$ cat src/rtl/servo_pwm_driver_if.sv
`default_nettype none
// ============================================================================
//  Module      : servo_pwm_driver_if
//  Description : Bundle between the angle output unit and the servo PWM
//                driver: four target angles and an enable in, four PWM pins,
//                the slewed positions and frame status out.
//  Revision    : 1.0 - initial release
// ============================================================================
interface servo_pwm_driver_if;
  logic [7:0] angle1;
  logic [7:0] angle2;
  logic [7:0] angle3;
  logic [7:0] angle4;
  logic       en;
  logic [3:0] pwm;
  logic [7:0] cur_angle1;
  logic [7:0] cur_angle2;
  logic [7:0] cur_angle3;
  logic [7:0] cur_angle4;
  logic       frame_start;
  logic       settled;

  // Upstream side: supplies targets and enable, observes the servo outputs.
  modport master (
    output angle1, angle2, angle3, angle4, en,
    input  pwm, cur_angle1, cur_angle2, cur_angle3, cur_angle4,
    input  frame_start, settled
  );

  // Driver side.
  modport slave (
    input  angle1, angle2, angle3, angle4, en,
    output pwm, cur_angle1, cur_angle2, cur_angle3, cur_angle4,
    output frame_start, settled
  );
endinterface
`default_nettype wire

$ cat src/rtl/servo_pwm_driver.sv
`default_nettype none
// ============================================================================
//  Module      : servo_pwm_driver
//  Description : Four-channel hobby-servo PWM generator. Once per frame each
//                channel's position slews toward its clamped target by at most
//                SLEW_STEP degrees; the pulse width is MIN_CYC + cur*DEG_CYC.
//  Revision    : 1.0 - initial release
// ============================================================================
module servo_pwm_driver #(
  parameter int FRAME_CYC  = 1_000_000,
  parameter int MIN_CYC    = 50_000,
  parameter int DEG_CYC    = 278,
  parameter int SLEW_STEP  = 2,
  parameter int INIT_ANGLE = 90
) (
  input  wire logic          clk,
  input  wire logic          rst_n,
  servo_pwm_driver_if.slave  bus
);

  // Counter width covers 0..FRAME_CYC-1; pulse width must also hold FRAME_CYC
  // itself so a full-frame pulse is representable.
  localparam int CW = (FRAME_CYC > 1) ? $clog2(FRAME_CYC) : 1;
  localparam int WW = $clog2(FRAME_CYC + 1);

  localparam logic [CW-1:0] c_last  = CW'(FRAME_CYC - 1);
  localparam logic [WW-1:0] c_min   = WW'(MIN_CYC);
  localparam logic [WW-1:0] c_deg   = WW'(DEG_CYC);
  localparam logic [8:0]    c_step  = 9'(SLEW_STEP);
  localparam logic [7:0]    c_step8 = 8'(SLEW_STEP);
  localparam logic [7:0]    c_max   = 8'd180;
  localparam logic [7:0]    c_init  = 8'(INIT_ANGLE);

  logic [CW-1:0]         r_cnt;
  logic [CW-1:0]         w_cnt_next;
  logic                  w_boundary;
  logic                  r_active;
  logic                  w_active_next;
  logic [3:0][7:0]       w_raw;
  logic [3:0][7:0]       w_tgt;
  logic [3:0][8:0]       w_diff;
  logic [3:0][8:0]       w_mag;
  logic [3:0][7:0]       w_slew;
  logic [3:0][7:0]       w_cur_next;
  logic [3:0][7:0]       r_cur;
  logic [3:0][WW-1:0]    w_width;
  logic [3:0]            w_match;
  logic [3:0]            w_pwm_next;
  logic [3:0]            r_pwm;
  logic                  r_fs;
  logic                  r_settled;

  assign w_raw = {bus.angle4, bus.angle3, bus.angle2, bus.angle1};

  // The counter parks on its last value in reset, so the first edge after
  // release is a frame boundary.
  assign w_boundary    = (r_cnt == c_last);
  assign w_cnt_next    = w_boundary ? '0 : r_cnt + 1'b1;
  assign w_active_next = w_boundary ? bus.en : r_active;

  // Per-channel clamp, slew and next-cycle pulse level, all evaluated against
  // the counter/position values the next edge will load.
  always_comb begin
    w_tgt      = '0;
    w_diff     = '0;
    w_mag      = '0;
    w_slew     = '0;
    w_cur_next = r_cur;
    w_width    = '0;
    w_match    = '0;
    w_pwm_next = '0;
    for (int i = 0; i < 4; i++) begin
      w_tgt[i]  = (w_raw[i] > c_max) ? c_max : w_raw[i];
      // 9-bit difference; bit 8 is the sign since both operands are 0..180.
      w_diff[i] = {1'b0, w_tgt[i]} - {1'b0, r_cur[i]};
      w_mag[i]  = w_diff[i][8] ? (9'd0 - w_diff[i]) : w_diff[i];
      if ((c_step == 9'd0) || (w_mag[i] <= c_step)) begin
        w_slew[i] = w_tgt[i];
      end else if (w_diff[i][8]) begin
        w_slew[i] = r_cur[i] - c_step8;
      end else begin
        w_slew[i] = r_cur[i] + c_step8;
      end
      if (w_boundary && bus.en) begin
        w_cur_next[i] = w_slew[i];
      end
      w_match[i]    = (w_cur_next[i] == w_tgt[i]);
      w_width[i]    = c_min + WW'(w_cur_next[i]) * c_deg;
      w_pwm_next[i] = w_active_next && (WW'(w_cnt_next) < w_width[i]);
    end
  end

  // Frame counter, frame enable latch and slewed positions.
  always_ff @(posedge clk or negedge rst_n) begin
    if (!rst_n) begin
      r_cnt    <= c_last;
      r_active <= 1'b0;
      r_cur    <= {4{c_init}};
    end else begin
      r_cnt    <= w_cnt_next;
      r_active <= w_active_next;
      r_cur    <= w_cur_next;
    end
  end

  // Registered pins and status flags; reset clears pwm asynchronously.
  always_ff @(posedge clk or negedge rst_n) begin
    if (!rst_n) begin
      r_pwm     <= '0;
      r_fs      <= 1'b0;
      r_settled <= 1'b0;
    end else begin
      r_pwm <= w_pwm_next;
      r_fs  <= w_boundary && bus.en;
      if (w_boundary) begin
        r_settled <= &w_match;
      end
    end
  end

  assign bus.pwm         = r_pwm;
  assign bus.cur_angle1  = r_cur[0];
  assign bus.cur_angle2  = r_cur[1];
  assign bus.cur_angle3  = r_cur[2];
  assign bus.cur_angle4  = r_cur[3];
  assign bus.frame_start = r_fs;
  assign bus.settled     = r_settled;

endmodule
`default_nettype wire
$ cat src/flat_wrapper.sv
// flat-port wrapper written by rule: the top's interface ports become plain ports
module servo_pwm_driver_flat 
#(
  parameter int FRAME_CYC  = 1_000_000,
  parameter int MIN_CYC    = 50_000,
  parameter int DEG_CYC    = 278,
  parameter int SLEW_STEP  = 2,
  parameter int INIT_ANGLE = 90
)
  (clk, rst_n, bus_angle1, bus_angle2, bus_angle3, bus_angle4, bus_en, bus_pwm, bus_cur_angle1, bus_cur_angle2, bus_cur_angle3, bus_cur_angle4, bus_frame_start, bus_settled);
  servo_pwm_driver_if bus_i ();
  input  wire logic clk;
  input  wire logic rst_n;
  input wire logic [$bits(bus_i.angle1)-1:0] bus_angle1;
  input wire logic [$bits(bus_i.angle2)-1:0] bus_angle2;
  input wire logic [$bits(bus_i.angle3)-1:0] bus_angle3;
  input wire logic [$bits(bus_i.angle4)-1:0] bus_angle4;
  input wire logic [$bits(bus_i.en)-1:0] bus_en;
  output wire logic [$bits(bus_i.pwm)-1:0] bus_pwm;
  output wire logic [$bits(bus_i.cur_angle1)-1:0] bus_cur_angle1;
  output wire logic [$bits(bus_i.cur_angle2)-1:0] bus_cur_angle2;
  output wire logic [$bits(bus_i.cur_angle3)-1:0] bus_cur_angle3;
  output wire logic [$bits(bus_i.cur_angle4)-1:0] bus_cur_angle4;
  output wire logic [$bits(bus_i.frame_start)-1:0] bus_frame_start;
  output wire logic [$bits(bus_i.settled)-1:0] bus_settled;
  assign bus_i.angle1 = bus_angle1;
  assign bus_i.angle2 = bus_angle2;
  assign bus_i.angle3 = bus_angle3;
  assign bus_i.angle4 = bus_angle4;
  assign bus_i.en = bus_en;
  assign bus_pwm = bus_i.pwm;
  assign bus_cur_angle1 = bus_i.cur_angle1;
  assign bus_cur_angle2 = bus_i.cur_angle2;
  assign bus_cur_angle3 = bus_i.cur_angle3;
  assign bus_cur_angle4 = bus_i.cur_angle4;
  assign bus_frame_start = bus_i.frame_start;
  assign bus_settled = bus_i.settled;
  servo_pwm_driver #(.FRAME_CYC(FRAME_CYC), .MIN_CYC(MIN_CYC), .DEG_CYC(DEG_CYC), .SLEW_STEP(SLEW_STEP), .INIT_ANGLE(INIT_ANGLE)) u_core (.clk(clk), .rst_n(rst_n), .bus(bus_i));
endmodule
$ cat config.mk
export PLATFORM = ihp-sg13g2
export DESIGN_NAME = servo_pwm_driver_flat
export DESIGN_NICKNAME = d
export VERILOG_FILES = /design/src/rtl/servo_pwm_driver_if.sv /design/src/rtl/servo_pwm_driver.sv /design/src/flat_wrapper.sv
export SDC_FILE = /design/constraint.sdc
export NUM_CORES = 1
export LEC_CHECK = 0
export BUFFER_PORTS_ARGS = -buffer_cell sg13g2_buf_2
export CAP_MARGIN = 10
export CORE_MARGIN = 24
export CORE_UTILIZATION = 40
export CTS_CLUSTER_DIAMETER = 40
export DETAILED_ROUTE_END_ITERATION = 16
export GPL_ROUTABILITY_DRIVEN = 0
export HOLD_SLACK_MARGIN = 0.15
export SLEW_MARGIN = 20
export SYNTH_ARGS = -nofsm -noshare
export SYNTH_HDL_FRONTEND = slang
export SYNTH_SLANG_ARGS = --single-unit
$ cat constraint.sdc
create_clock -name clk -period 11.75 [get_ports clk]
set_input_delay 0.5875 -clock clk [delete_from_list [all_inputs] [get_ports clk]]
set_output_delay 0.5875 -clock clk [all_outputs]
set_load 0.1 [all_outputs]
# After elaboration in Yosys (flattened, before gate mapping)

Cells that the tools add are included.

Flip-flop bits (word level): 59
Bits of input ports: 35
Output and inout port bits: 38
Logic and storage cells: 79

$add $sub $neg: 21
Multiply operators: 4
Order comparisons: 12
Equal/unequal tests: 5
Muxes and demuxes: 22
Reductions and logical operators: 6

Operators with widths:

| cell                   | count |
|---|---|
| $mux 8                 | 16 |
| $lt 20x20->1           | 4 |
| $add 16x17->18 const A | 4 |
| $mul 8x8->16 const B   | 4 |
| $le 9x2->1 const B     | 4 |
| $mux 9                 | 4 |
| $sub 1x9->9 const A    | 4 |
| $sub 8x8->9            | 4 |
| $add 8x2->8 const B    | 4 |
| $eq 8x8->1             | 4 |
| $gt 8x8->1 const B     | 4 |
| $sub 8x2->8 const B    | 4 |
| $add 20x1->20 const B  | 1 |
| $eq 20x20->1 const B   | 1 |
| $mux 20                | 1 |
| $logic_and 1x1->1      | 5 |
| $reduce_and 4->1       | 1 |
| $mux 1                 | 1 |

# Logic depth before layout (Yosys ltp)

Gate-level depths: netlist (run 1).

Depth in word-level cells: 12
Gate-level depth with buffers: 44
Gate-level depth less buffers: 29

# Worst setup path after synthesis (run 1)

No wires, ideal clock.

Path kind: input to register
Start: input bus_angle4[3]
End: register u_core.r_pwm[3] (netlist: u_core.bus.pwm[3])
Library setup time: 121 ps
Arrival: 4,723 ps
Data required time: 11,629 ps
Path slack: 6,906 ps
Stages: 40
Buffers on the path: 12
Cell sequence: buf_4 nor2b_2 a21o_1 buf_2 xnor2_1 buf_4 nand4_1 buf_4 a21o_1 buf_2 a221oi_1 buf_2 mux4_1 and2_1 buf_2 a21oi_1 a22oi_1 buf_4 (+4 left out) inv_8 buf_4 nor2_1 a221oi_1 o21ai_1 a221oi_1 nand2_2 o21ai_1 buf_4 a21o_1 nand4_1 xnor2_1 o21ai_1 a21oi_1 mux2_1 a221oi_1 a22oi_1 nor2_1

Cells in the longest elaborated chain, start to end: 12
Elaborated cells on any way between the ends: 13
Classes of those cells: add/sub (3); mul (1); order compare (3); mux (5); reduce/logical (1)

Ends and longest elaborated chain:

| item                     | RTL line                | RTL |
|---|---|---|
| from (decl)              | flat_wrapper.sv:17      | `input wire logic [$bits(bus_i.angle4)-1:0] bus_angle4;` |
| $gt 8x8->1               | servo_pwm_driver.sv:73  | `w_tgt[i] = (w_raw[i] > c_max) ? c_max : w_raw[i];` |
| $mux 8 *                 | servo_pwm_driver.sv:73  |  |
| $sub 8x8->9              | servo_pwm_driver.sv:75  | `w_diff[i] = {1'b0, w_tgt[i]} - {1'b0, r_cur[i]};` |
| $sub 1x9->9              | servo_pwm_driver.sv:76  | `w_mag[i] = w_diff[i][8] ? (9'd0 - w_diff[i]) : w_diff[i];` |
| $mux 9                   | servo_pwm_driver.sv:76  |  |
| $le 9x2->1               | servo_pwm_driver.sv:77  | `if ((c_step == 9'd0) \|\| (w_mag[i] <= c_step)) begin` |
| $mux 8 *                 | servo_pwm_driver.sv:77  |  |
| $mux 8 *                 | servo_pwm_driver.sv:84  | `if (w_boundary && bus.en) begin` |
| $mul 8x8->16 *           | servo_pwm_driver.sv:88  | `w_width[i] = c_min + WW'(w_cur_next[i]) * c_deg;` |
| $add 16x17->18 *         | servo_pwm_driver.sv:88  |  |
| $lt 20x20->1 *           | servo_pwm_driver.sv:89  | `w_pwm_next[i] = w_active_next && (WW'(w_cnt_next) < w_width[i]);` |
| $logic_and 1x1->1 *      | servo_pwm_driver.sv:89  |  |
| via u_core.w_pwm_next[3] | servo_pwm_driver.sv:48  | `logic [3:0] w_pwm_next;` |
| to (signal assigned)     | servo_pwm_driver.sv:113 | `r_pwm <= w_pwm_next;` |
| to (decl)                | servo_pwm_driver.sv:49  | `logic [3:0] r_pwm;` |

Mark *: on every way through the listed nets, which the timed path passes. The rest lies on a longest branch.
A chain may end at the register's enable or synchronous reset.

# Final worst setup path (run 1)

Start: input bus_angle3[7]
End: register u_core.r_pwm[2] (netlist: u_core.bus.pwm[2])

Cells in the longest elaborated chain, start to end: 12
Elaborated cells on any way between the ends: 13
Classes of those cells: add/sub (3); mul (1); order compare (3); mux (5); reduce/logical (1)

Ends and longest elaborated chain:

| item                     | RTL line               | RTL |
|---|---|---|
| from (decl)              | flat_wrapper.sv:16     | `input wire logic [$bits(bus_i.angle3)-1:0] bus_angle3;` |
| $gt 8x8->1               | servo_pwm_driver.sv:73 |  |
| $mux 8 *                 | servo_pwm_driver.sv:73 |  |
| $sub 8x8->9              | servo_pwm_driver.sv:75 |  |
| $sub 1x9->9              | servo_pwm_driver.sv:76 |  |
| $mux 9                   | servo_pwm_driver.sv:76 |  |
| $le 9x2->1               | servo_pwm_driver.sv:77 |  |
| $mux 8 *                 | servo_pwm_driver.sv:77 |  |
| $mux 8 *                 | servo_pwm_driver.sv:84 |  |
| $mul 8x8->16 *           | servo_pwm_driver.sv:88 |  |
| $add 16x17->18 *         | servo_pwm_driver.sv:88 |  |
| $lt 20x20->1 *           | servo_pwm_driver.sv:89 |  |
| $logic_and 1x1->1 *      | servo_pwm_driver.sv:89 |  |
| via u_core.w_pwm_next[2] | servo_pwm_driver.sv:48 |  |

Marked as above.

==> out/metrics.csv, run 1 <==
stage,metric,value,unit
placed_design,pre-CTS WS,5.41,ns
layout,Final Core Density,38.9,%
route,Detailed Route WL,82200,um
route,post-route Metal2 wirelength,39000,um
route,DR WL/cell,27.3,um
setup_path,Worst path top cell family by delay,simple AND/OR/NAND/NOR gates,
layout,Area Growth Syn to Fin,-3.88,%
layout,number of fill cells,5614,
clocking,hold buffers post-CTS,0,
power_and_ir_drop,Leak,3270,nW
global_routing,initial antenna violation count,0,
route,uppermost layer routed,Metal5,
route,Iteration-0 DRC Markers,1714,
layout,share of cells above drive strength 1,5.35,%
floorplanning,die area,114000,um2
clocking,clock sinks,59,
clocking,post-cts sizing count,0,
clocking,root buffer selected by CTS,buf_16,
placed_design,port bufs,72,
placed_design,HPWL Detailed,66000,um
clocking,Max clock buf depth,2,
layout,"commonest non-fill, non-tap cell in the layout",nor2_1,
floorplanning,Chip Height,338,um
floorplanning,Tapcells,0,
timing,Worst Hold Slack,0.316,ns
setup_path,Worst R2R Start,u_core.r_cnt[3],
power_and_ir_drop,worst ir drop on vdd,1.73,mV
clocking,# Post-CTS Setup Buffers,0,
floorplanning,# rows,76,
global_routing,vias in the first global route,20570,
yosys,Post-Syn Instances,3090,
timing,RSZ-0062 raised after global routing,no,
setup_path,reg2reg path depth,31,
setup_path,"slowest stage cell, crit path",a221oi_1,
route,Metal4 WL,4490,um
route,WL Metal3,38500,um
timing,max_slew headroom,79.9,%
global_routing,largest net degree at the start of global routing,17,
clocking,Clock transition at path regs,0.02,ns
global_routing,global-route wire length before repair,130000,um
layout,most frequent cells in the layout,"nor2_1, o21ai_1, buf_1",
floorplanning,I/O pins,73,
route,Post-DRT Antenna Nets,0,
clocking,CTS H-tree lvls,4,
setup_path,Reg2Reg Setup Slack,5.71,ns
yosys,Netlist Area Pre-Place,33700,um2
min_path,Hold Path Sink,u_core.r_active,
clocking,TritonCTS Buffers,17,
setup_path,Crit path largest cell delay,0.41,ns
floorplanning,Core Region,83300,um2
timing,setup TNS,0,ns
yosys,post-synth cell types,42,
global_routing,Total GRT Usage,9.19,%
power_and_ir_drop,overall power,1.19,mW
setup_path,buffer and inverter count on the worst path,7,
setup_path,worst-path fanout max,8,
floorplanning,die extent in x,338,um
timing,Slew Limit Fails,0,
setup_path,Worst EP arrival,6.37,ns
setup_path,RR Endpoint,u_core.bus.pwm[2],
timing,min Tclk post-route,6.27,ns
outcome,outcome,finished with violations,
yosys,Avg Inst Size Synth,10.9,um2
route,DRC viols,0,
min_path,Hold Crit Start,u_core.r_active,
clocking,clock latency on the worst-skew pair,0.23,ns
yosys,post-synthesis sequential area ratio,8.58,%
setup_path,Critical Path Sink Type,flop,
layout,Ant. Diodes,0,
yosys,synth warn,1,
min_path,HP Class,reg -> reg,
timing,setup violators final,0,
layout,fin nets,3043,
yosys,Yosys reg bits,59,
setup_path,Worst EP required,11.84,ns
route,via count,21900,
power_and_ir_drop,P per Cell Area,36.8,nW/um2
timing,clk_skew,0.0161,ns
setup_path,worst setup path start,bus_angle3[7],
route,drt via density,7.27,
floorplanning,Starting Density,40.5,%
yosys,Synth Net Count,3125,
timing,final worst slack,5.48,ns
min_path,Hold Crit Depth,1,
global_routing,total grt overflow,0,
clocking,CTS tree,built,
setup_path,crit path kind,in -> reg,
timing,f_max,0.159,GHz
route,DRT Pass-1 Iters,6,
timing,Fin. Hold Viols,0,
setup_path,startpoint types,input port,
setup_path,most frequent CP cell,buf_1,
timing,Tcrit/Tclk final,53.4,%
job,Max Cap Viol,0,
timing,pins over their fanout limit,1,
timing,Worst-Margin Slew,0.504,ns
outcome,failing checks,max-fanout violations,
[registers in the layout (all words and copies together), names as in the netlist]
signal	flops
u_core.r_cnt	20
u_core.bus.cur_angle3	8
u_core.bus.frame_start	1
u_core.bus.pwm	4
u_core.bus.settled	1
u_core.bus.cur_angle4	8
u_core.r_active	1
u_core.bus.cur_angle1	8
u_core.bus.cur_angle2	8
[power breakdown]
part / switching, mW / total, mW / internal [mW]
combinational: 0.398 / 0.616 / 0.218
sequential: 0.00815 / 0.274 / 0.265
clock: 0.0886 / 0.301 / 0.210
[worst register-to-register path: cells and delay by family, from the launching register on]
kind / cells / stage delay, ns
compound gates: 8 / 1.40
xor+xnor: 2 / 0.40
buf+inv: 9 / 1.64
simple gates: 12 / 2.21
flops: 1 / 0.25
[through the flow]
stage          instance area, um2  cells
6_report                    32400   3011
2_1_floorplan               33700   3090
3_3_place_gp                31600   2989
5_1_grt                     32400   3011
4_1_cts                     32400   3011
3_5_place_dp                31600   2989
[cell type report]
| class | instances | area (um2) | share of cell area, % |
|---|---|---|---|
| Multi-Input combinational cell | 2472 | 25400 | 78.3 |
| Timing Repair Buffer | 338 | 2580 | 7.98 |
| Inverter | 120 | 757 | 2.34 |
| Sequential cell | 59 | 2890 | 8.92 |
| Clock inverter | 5 | 27.2 | 0.0840 |
| Clock buffer | 17 | 771 | 2.38 |
[cell usage after synthesis, drive strengths merged]
| master | instances | area, um2 |
|---|---|---|
| buf | 439 | 4690 |
| nor2 | 302 | 2230 |
| o21ai | 283 | 2570 |
| nand2 | 262 | 1920 |
| a21oi | 248 | 2330 |
| nand3 | 176 | 1600 |
| xnor2 | 155 | 2250 |
| nor3 | 142 | 1340 |
| a221oi | 124 | 1800 |
| inv | 120 | 757 |
| a21o | 105 | 1330 |
| a22oi | 99 | 1070 |
| and2 | 96 | 871 |
| nand4 | 90 | 980 |
| mux2 | 62 | 1130 |
| dfrbpq | 59 | 2890 |
| nor4 | 56 | 664 |
| or3 | 40 | 508 |
| or2 | 39 | 354 |
| nand2b | 38 | 345 |
| and3 | 31 | 394 |
| xor2 | 27 | 392 |
| and4 | 26 | 377 |
| nor2b | 25 | 234 |
| nand3b | 22 | 279 |
| or4 | 22 | 319 |
| mux4 | 2 | 76.2 |
[cells by family after synthesis]
| group | share of synthesized area, % |
|---|---|
| buf+inv | 16.2 |
| mux | 3.58 |
| simple gates | 36.8 |
| compound gates | 27.0 |
| flops | 8.58 |
| xor+xnor | 7.84 |
[metal layers]
metal	up-vias	global-route usage, %
Metal5	-	0.00301
Metal4	25	0.243
Metal3	899	15.4
Metal2	10209	21.7
Metal1	10767	-
[worst max path at each step]
| stage | endpoint | slack, ns | cells after the start |
|---|---|---|---|
| 5_1_grt | u_core.bus.pwm[2] | 5.05 | 33 |
| 2_1_floorplan | u_core.bus.pwm[3] | 6.91 | 40 |
| 3_3_place_gp | u_core.bus.pwm[2] | 5.48 | 33 |
| 6_report | u_core.bus.pwm[2] | 5.48 | 33 |
| 4_1_cts | u_core.bus.pwm[2] | 5.63 | 33 |
| 3_5_place_dp | u_core.bus.pwm[2] | 5.41 | 33 |
Note: power is estimated with default switching activity, not from simulation.
==> run 2, diff against run 1 <==
clock period = 5.57 ns   (was 11.75 ns; I/O delays follow)
==> run 2 against run 1 <==
Against the previous run:
- the run still ends with max-fanout violations unresolved
- combinational power up 120%
- clock skew down 0.0074 ns
- setup slack worse by 5.1 ns
- highest routed layer unchanged
- routed wire length up 1.2%
==> out/metrics.csv, run 2 (synthesis results as in run 1) <==
stage,metric,value,unit
setup_path,Worst EP required,5.65,ns
setup_path,Critical Path Sink Type,flop,
timing,max_slew headroom,80.6,%
clocking,clock sinks,59,
layout,largest register by flop count,u_core.r_cnt,
floorplanning,Chip Height,338,um
route,Iteration-0 DRC Markers,1876,
setup_path,Worst EP arrival,5.32,ns
floorplanning,Tapcells,0,
global_routing,Top Usage Layer GRT,Metal2,
layout,max reg flops,20,
timing,pins over their fanout limit,1,
timing,Worst Hold Slack,0.317,ns
floorplanning,Starting Density,40.5,%
global_routing,largest net degree at the start of global routing,17,
clocking,CTS tree,built,
timing,Worst-Margin Slew,0.487,ns
setup_path,crit path kind,reg -> reg,
min_path,HP Class,reg -> reg,
layout,number of fill cells,5640,
global_routing,initial antenna violation count,0,
timing,Fin. Hold Viols,0,
timing,min Tclk post-route,5.24,ns
placed_design,placed cells,3041,
timing,final worst slack,0.333,ns
power_and_ir_drop,P per Cell Area,77.2,nW/um2
clocking,root buffer selected by CTS,buf_16,
layout,most frequent cells in the layout,"buf_1, nor2_1, o21ai_1",
global_routing,GR Layer Usage Metal4,0.306,%
floorplanning,# rows,76,
layout,"non-filler cells, final",3096,
floorplanning,die extent in x,338,um
timing,Tcrit/Tclk final,94.0,%
setup_path,startpoint types,flop,
clocking,CTS H-tree lvls,4,
global_routing,vias in the first global route,20741,
timing,RSZ-0062 raised after global routing,yes,
timing,f_max,0.191,GHz
route,DRC viols,0,
job,Max Cap Viol,0,
floorplanning,I/O pins,73,
layout,share of cells above drive strength 1,6.56,%
route,Post-DRT Antenna Nets,0,
layout,"commonest non-fill, non-tap cell in the layout",buf_1,
clocking,Max clock buf depth,2,
timing,Slew Limit Fails,0,
route,Detailed Route WL,83200,um
layout,fin nets,3128,
power_and_ir_drop,overall power,2.56,mW
placed_design,pre-CTS WS,0.0643,ns
layout,Area Growth Syn to Fin,-1.66,%
power_and_ir_drop,Leak,3210,nW
power_and_ir_drop,worst ir drop on vdd,11.4,mV
clocking,Clock transition at path regs,0.03,ns
floorplanning,Core Region,83300,um2
outcome,outcome,finished with violations,
global_routing,global-route wire length before repair,130000,um
clocking,TritonCTS Buffers,17,
global_routing,Metal2 usage,21.9,%
layout,Ant. Diodes,0,
global_routing,Total GRT Usage,9.25,%
setup_path,Crit path largest cell delay,0.28,ns
route,DRT Pass-1 Iters,5,
global_routing,total grt overflow,0,
setup_path,"slowest stage cell, crit path",dfrbpq_1,
global_routing,Metal3 Use GR,15.5,%
route,via count,22171,
outcome,failing checks,max-fanout violations,
placed_design,port bufs,72,
floorplanning,die area,114000,um2
route,DR WL/cell,26.9,um
timing,setup violators final,0,
timing,clk_skew,0.00869,ns
placed_design,HPWL Detailed,66700,um
route,drt via density,7.16,
clocking,clock latency on the worst-skew pair,0.22,ns
setup_path,worst-path fanout max,8,
[run 2: worst max-delay path, delay by kind of cell (launching register included)]
kind | cells | cell delay, ns
buffers and inverters | 6 | 0.86
XOR/XNOR | 2 | 0.41
flip-flops | 1 | 0.28
AO/OA/AOI/OAI | 15 | 2.22
AND/OR/NAND/NOR | 9 | 1.28
[run 2: repair_timing]
item | in CTS | in global routing
setup buffers | 0 | 33
hold buffers | 0 | 0
setup endpoints to repair | 0 | 4
gates resized for setup | 0 | 12
[run 2: path summary, 6_finish.rpt]
check	start	to	slack, ns	cells past startpoint
hold / removal	u_core.r_active	u_core.r_active	0.32	1
setup reg to reg	u_core.bus.cur_angle2[1]	u_core.bus.pwm[1]	0.33	32
hold reg to reg	u_core.r_active	u_core.r_active	0.32	1
max in group asynchronous	rst_n	u_core.bus.cur_angle3[7]	4.29	5
setup / recovery	u_core.bus.cur_angle2[1]	u_core.bus.pwm[1]	0.33	32
min in group asynchronous	rst_n	u_core.bus.cur_angle2[7]	0.47	2
[run 2: per-layer routing]
metal	up-vias	wire [um]
Metal5	-	104
Metal4	20	4620
Metal3	852	39000
Metal2	10367	39500
Metal1	10932	-
[run 2: layout make-up]
class / instances / area, um2 / share of cell area [%]
sequential: 59 / 2890 / 8.72
clock buffer: 17 / 771 / 2.33
timing repair buffer: 423 / 3300 / 9.96
inverter: 120 / 757 / 2.28
clock inverter: 5 / 27.2 / 0.0821
multi-input combinational: 2472 / 25400 / 76.6
[run 2: metrics by stage]
stage	utilization (%)	cell area (um2)	TNS, ns
2_1_floorplan	-	33700	0
3_3_place_gp	38.4	32000	0
3_5_place_dp	38.4	32000	0
4_1_cts	39.4	32800	0
5_1_grt	39.8	33100	-0.141
6_report	39.8	33100	0
[run 2: where the power goes]
part / switching, mW / total, mW / internal (mW)
logic: 0.853 / 1.35 / 0.493
registers: 0.0169 / 0.577 / 0.560
clock network: 0.190 / 0.635 / 0.442
total: 1.06 / 2.56 / 1.49
==> run 3, diff against run 2 <==
ABC_AREA = 1   (was unset)
==> run 3 against run 2 <==
Against the previous run:
- the run still ends with max-fanout violations unresolved
- sequential power grew 2%
- worst hold slack lost 0.053 ns
- highest routed layer unchanged
- global-route usage shrank 1.5 points
- largest cell class unchanged
==> out/metrics.csv, run 3 <==
stage,metric,value,unit
yosys,Avg Inst Size Synth,10.5,um2
timing,Fin. Hold Viols,0,
layout,most frequent cells in the layout,"nand2_1, nand2_2, inv_1, nand3_1, nor2_1",
timing,RSZ-0062 raised after global routing,no,
timing,max_slew headroom,76.4,%
yosys,synth warn,1,
power_and_ir_drop,P per Cell Area,119,nW/um2
clocking,TritonCTS Buffers,17,
global_routing,global-route wire length before repair,79300,um
clocking,Clock transition at path regs,0.03,ns
global_routing,initial antenna violation count,0,
power_and_ir_drop,worst ir drop on vdd,4.80,mV
route,drt via density,5.82,
route,DRC viols,0,
floorplanning,I/O pins,73,
placed_design,HPWL Detailed,42400,um
setup_path,Worst EP required,5.74,ns
route,via count,13172,
timing,pins over their fanout limit,1,
clocking,root buffer selected by CTS,buf_8,
placed_design,pre-CTS WS,0.637,ns
clocking,Max clock buf depth,2,
layout,Ant. Diodes,0,
timing,final worst slack,0.894,ns
yosys,Post-Syn Instances,2238,
yosys,top_reg_cell synth,dfrbpq_1,
yosys,Synth Net Count,2273,
timing,Worst-Margin Slew,0.593,ns
outcome,outcome,finished with violations,
setup_path,Critical Path Sink Type,flop,
setup_path,crit path kind,in -> reg,
setup_path,Crit path largest cell delay,0.26,ns
placed_design,port bufs,72,
timing,clk_skew,0.0157,ns
clocking,post-cts sizing count,0,
floorplanning,Core Region,57700,um2
placed_design,Area after DPL,22700,um2
floorplanning,# rows,63,
timing,Tcrit/Tclk final,84.0,%
layout,Area Growth Syn to Fin,-0.185,%
timing,setup violators final,0,
floorplanning,Starting Density,40.8,%
setup_path,most frequent CP cell,nand2_2,
clocking,CTS tree,built,
outcome,failing checks,max-fanout violations,
setup_path,startpoint types,input port,
timing,Slew Limit Fails,0,
setup_path,"slowest stage cell, crit path",buf_1,
clocking,# Post-CTS Setup Buffers,0,
layout,Final Cell Area,23500,um2
min_path,HP Class,in -> reg,
layout,share of cells above drive strength 1,23.4,%
yosys,cell with the most instances after synthesis,nand2_1,
timing,Worst Hold Slack,0.264,ns
yosys,largest area contributor in the netlist,nand2_1,
yosys,Synth top area share,15.1,%
floorplanning,Chip Height,291,um
timing,min Tclk post-route,4.68,ns
yosys,post-synthesis sequential area ratio,12.3,%
route,Post-DRT Antenna Nets,0,
yosys,Netlist Area Pre-Place,23500,um2
floorplanning,die area,84400,um2
layout,largest register by flop count,u_core.r_cnt,
global_routing,largest net degree at the start of global routing,17,
power_and_ir_drop,Leak,2230,nW
layout,fin nets,2297,
setup_path,Worst EP arrival,4.85,ns
global_routing,total grt overflow,0,
clocking,CTS H-tree lvls,4,
clocking,clock sinks,59,
yosys,Yosys reg bits,59,
route,DRT Pass-1 Iters,5,
floorplanning,Tapcells,0,
global_routing,vias in the first global route,12648,
route,DR WL/cell,22.1,um
global_routing,Total GRT Usage,7.73,%
setup_path,worst-path fanout max,8,
floorplanning,die extent in x,291,um
clocking,hold buffers post-CTS,0,
timing,f_max,0.214,GHz
job,Max Cap Viol,0,
layout,"commonest non-fill, non-tap cell in the layout",nand2_1,
yosys,"top cells by count, synth","nand2_1, nand2_2, nand3_1",
yosys,post-synth cell types,37,
timing,setup TNS,0,ns
yosys,ranking of synthesized cells by area,"nand2_1, dfrbpq_1, nand2_2, xnor2_1, nand3_1",
clocking,clock latency on the worst-skew pair,0.31,ns
route,Detailed Route WL,50000,um
route,Iteration-0 DRC Markers,745,
power_and_ir_drop,overall power,2.78,mW
layout,max reg flops,20,
## run 3: changes by cell type after synthesis, moves of 100 or more
| cell | before | now |
|---|---|---|
| buf_2 | 130 | 13 |
| inv_1 | 95 | 219 |
| o21ai_1 | 283 | 56 |
| nor3_1 | 135 | 19 |
| a21oi_1 | 234 | 82 |
| nor2_1 | 292 | 192 |
| a221oi_1 | 124 | 4 |
| nand2_1 | 256 | 490 |
| nand2_2 | 6 | 259 |
| buf_1 | 193 | 9 |
## run 3: worst max-delay path, delay by kind of cell
kind | cells | cell delay [ns]
compound gates | 3 | 0.24
buf+inv | 9 | 0.90
xor+xnor | 3 | 0.38
simple gates | 40 | 3.05
## run 3: layer usage
layer	wire length, um	vias up	part of all wire, %	track usage (%)
Metal5	47	-	0.094	0
Metal4	1850	7	3.7	0.0658
Metal3	21700	327	43	12.4
Metal2	26300	5802	53	19.1
Metal1	-	7036	-	-
## run 3: through the flow
step	instances	util [%]
after detailed placement	2243	39.4
after global routing	2265	40.7
after global placement	2243	39.4
after CTS	2265	40.7
after floorplan	2238	-
final	2265	40.7
## run 3: report_power, final
part           internal, mW  switching (mW)
registers             0.576          0.0149
logic                 0.576            1.00
clock network         0.432           0.181
## run 3: logic make-up after synthesis
| logic type | after synthesis | synth area share, % |
|---|---|---|
| AO/OA/AOI/OAI | 204 | 9.03 |
| XOR/XNOR | 186 | 11.5 |
| buffers and inverters | 381 | 14.8 |
| flip-flops | 59 | 12.3 |
| AND/OR/NAND/NOR | 1408 | 52.4 |
## run 3: path summary, 6_finish.rpt
path / start / to / slack [ns] / cells past startpoint
setup / recovery: bus_angle4[0] / u_core.bus.pwm[3] / 0.89 / 55
hold / removal: bus_angle1[0] / u_core.bus.cur_angle1[0] / 0.26 / 3
setup reg to reg: u_core.r_cnt[0] / u_core.bus.pwm[1] / 1.05 / 39
hold reg to reg: u_core.r_cnt[0] / u_core.r_cnt[0] / 0.29 / 1
max in group asynchronous: rst_n / u_core.bus.cur_angle2[6] / 4.26 / 5
min in group asynchronous: rst_n / u_core.bus.pwm[3] / 0.27 / 1
## run 3: layout make-up
cell class | count | area (um2)
clock inverter | 5 | 27.2
multi-input combinational | 1798 | 17200
timing repair buffer | 102 | 871
fill | 3870 | 34200
sequential | 59 | 2890
clock buffer | 17 | 749
inverter | 284 | 1800
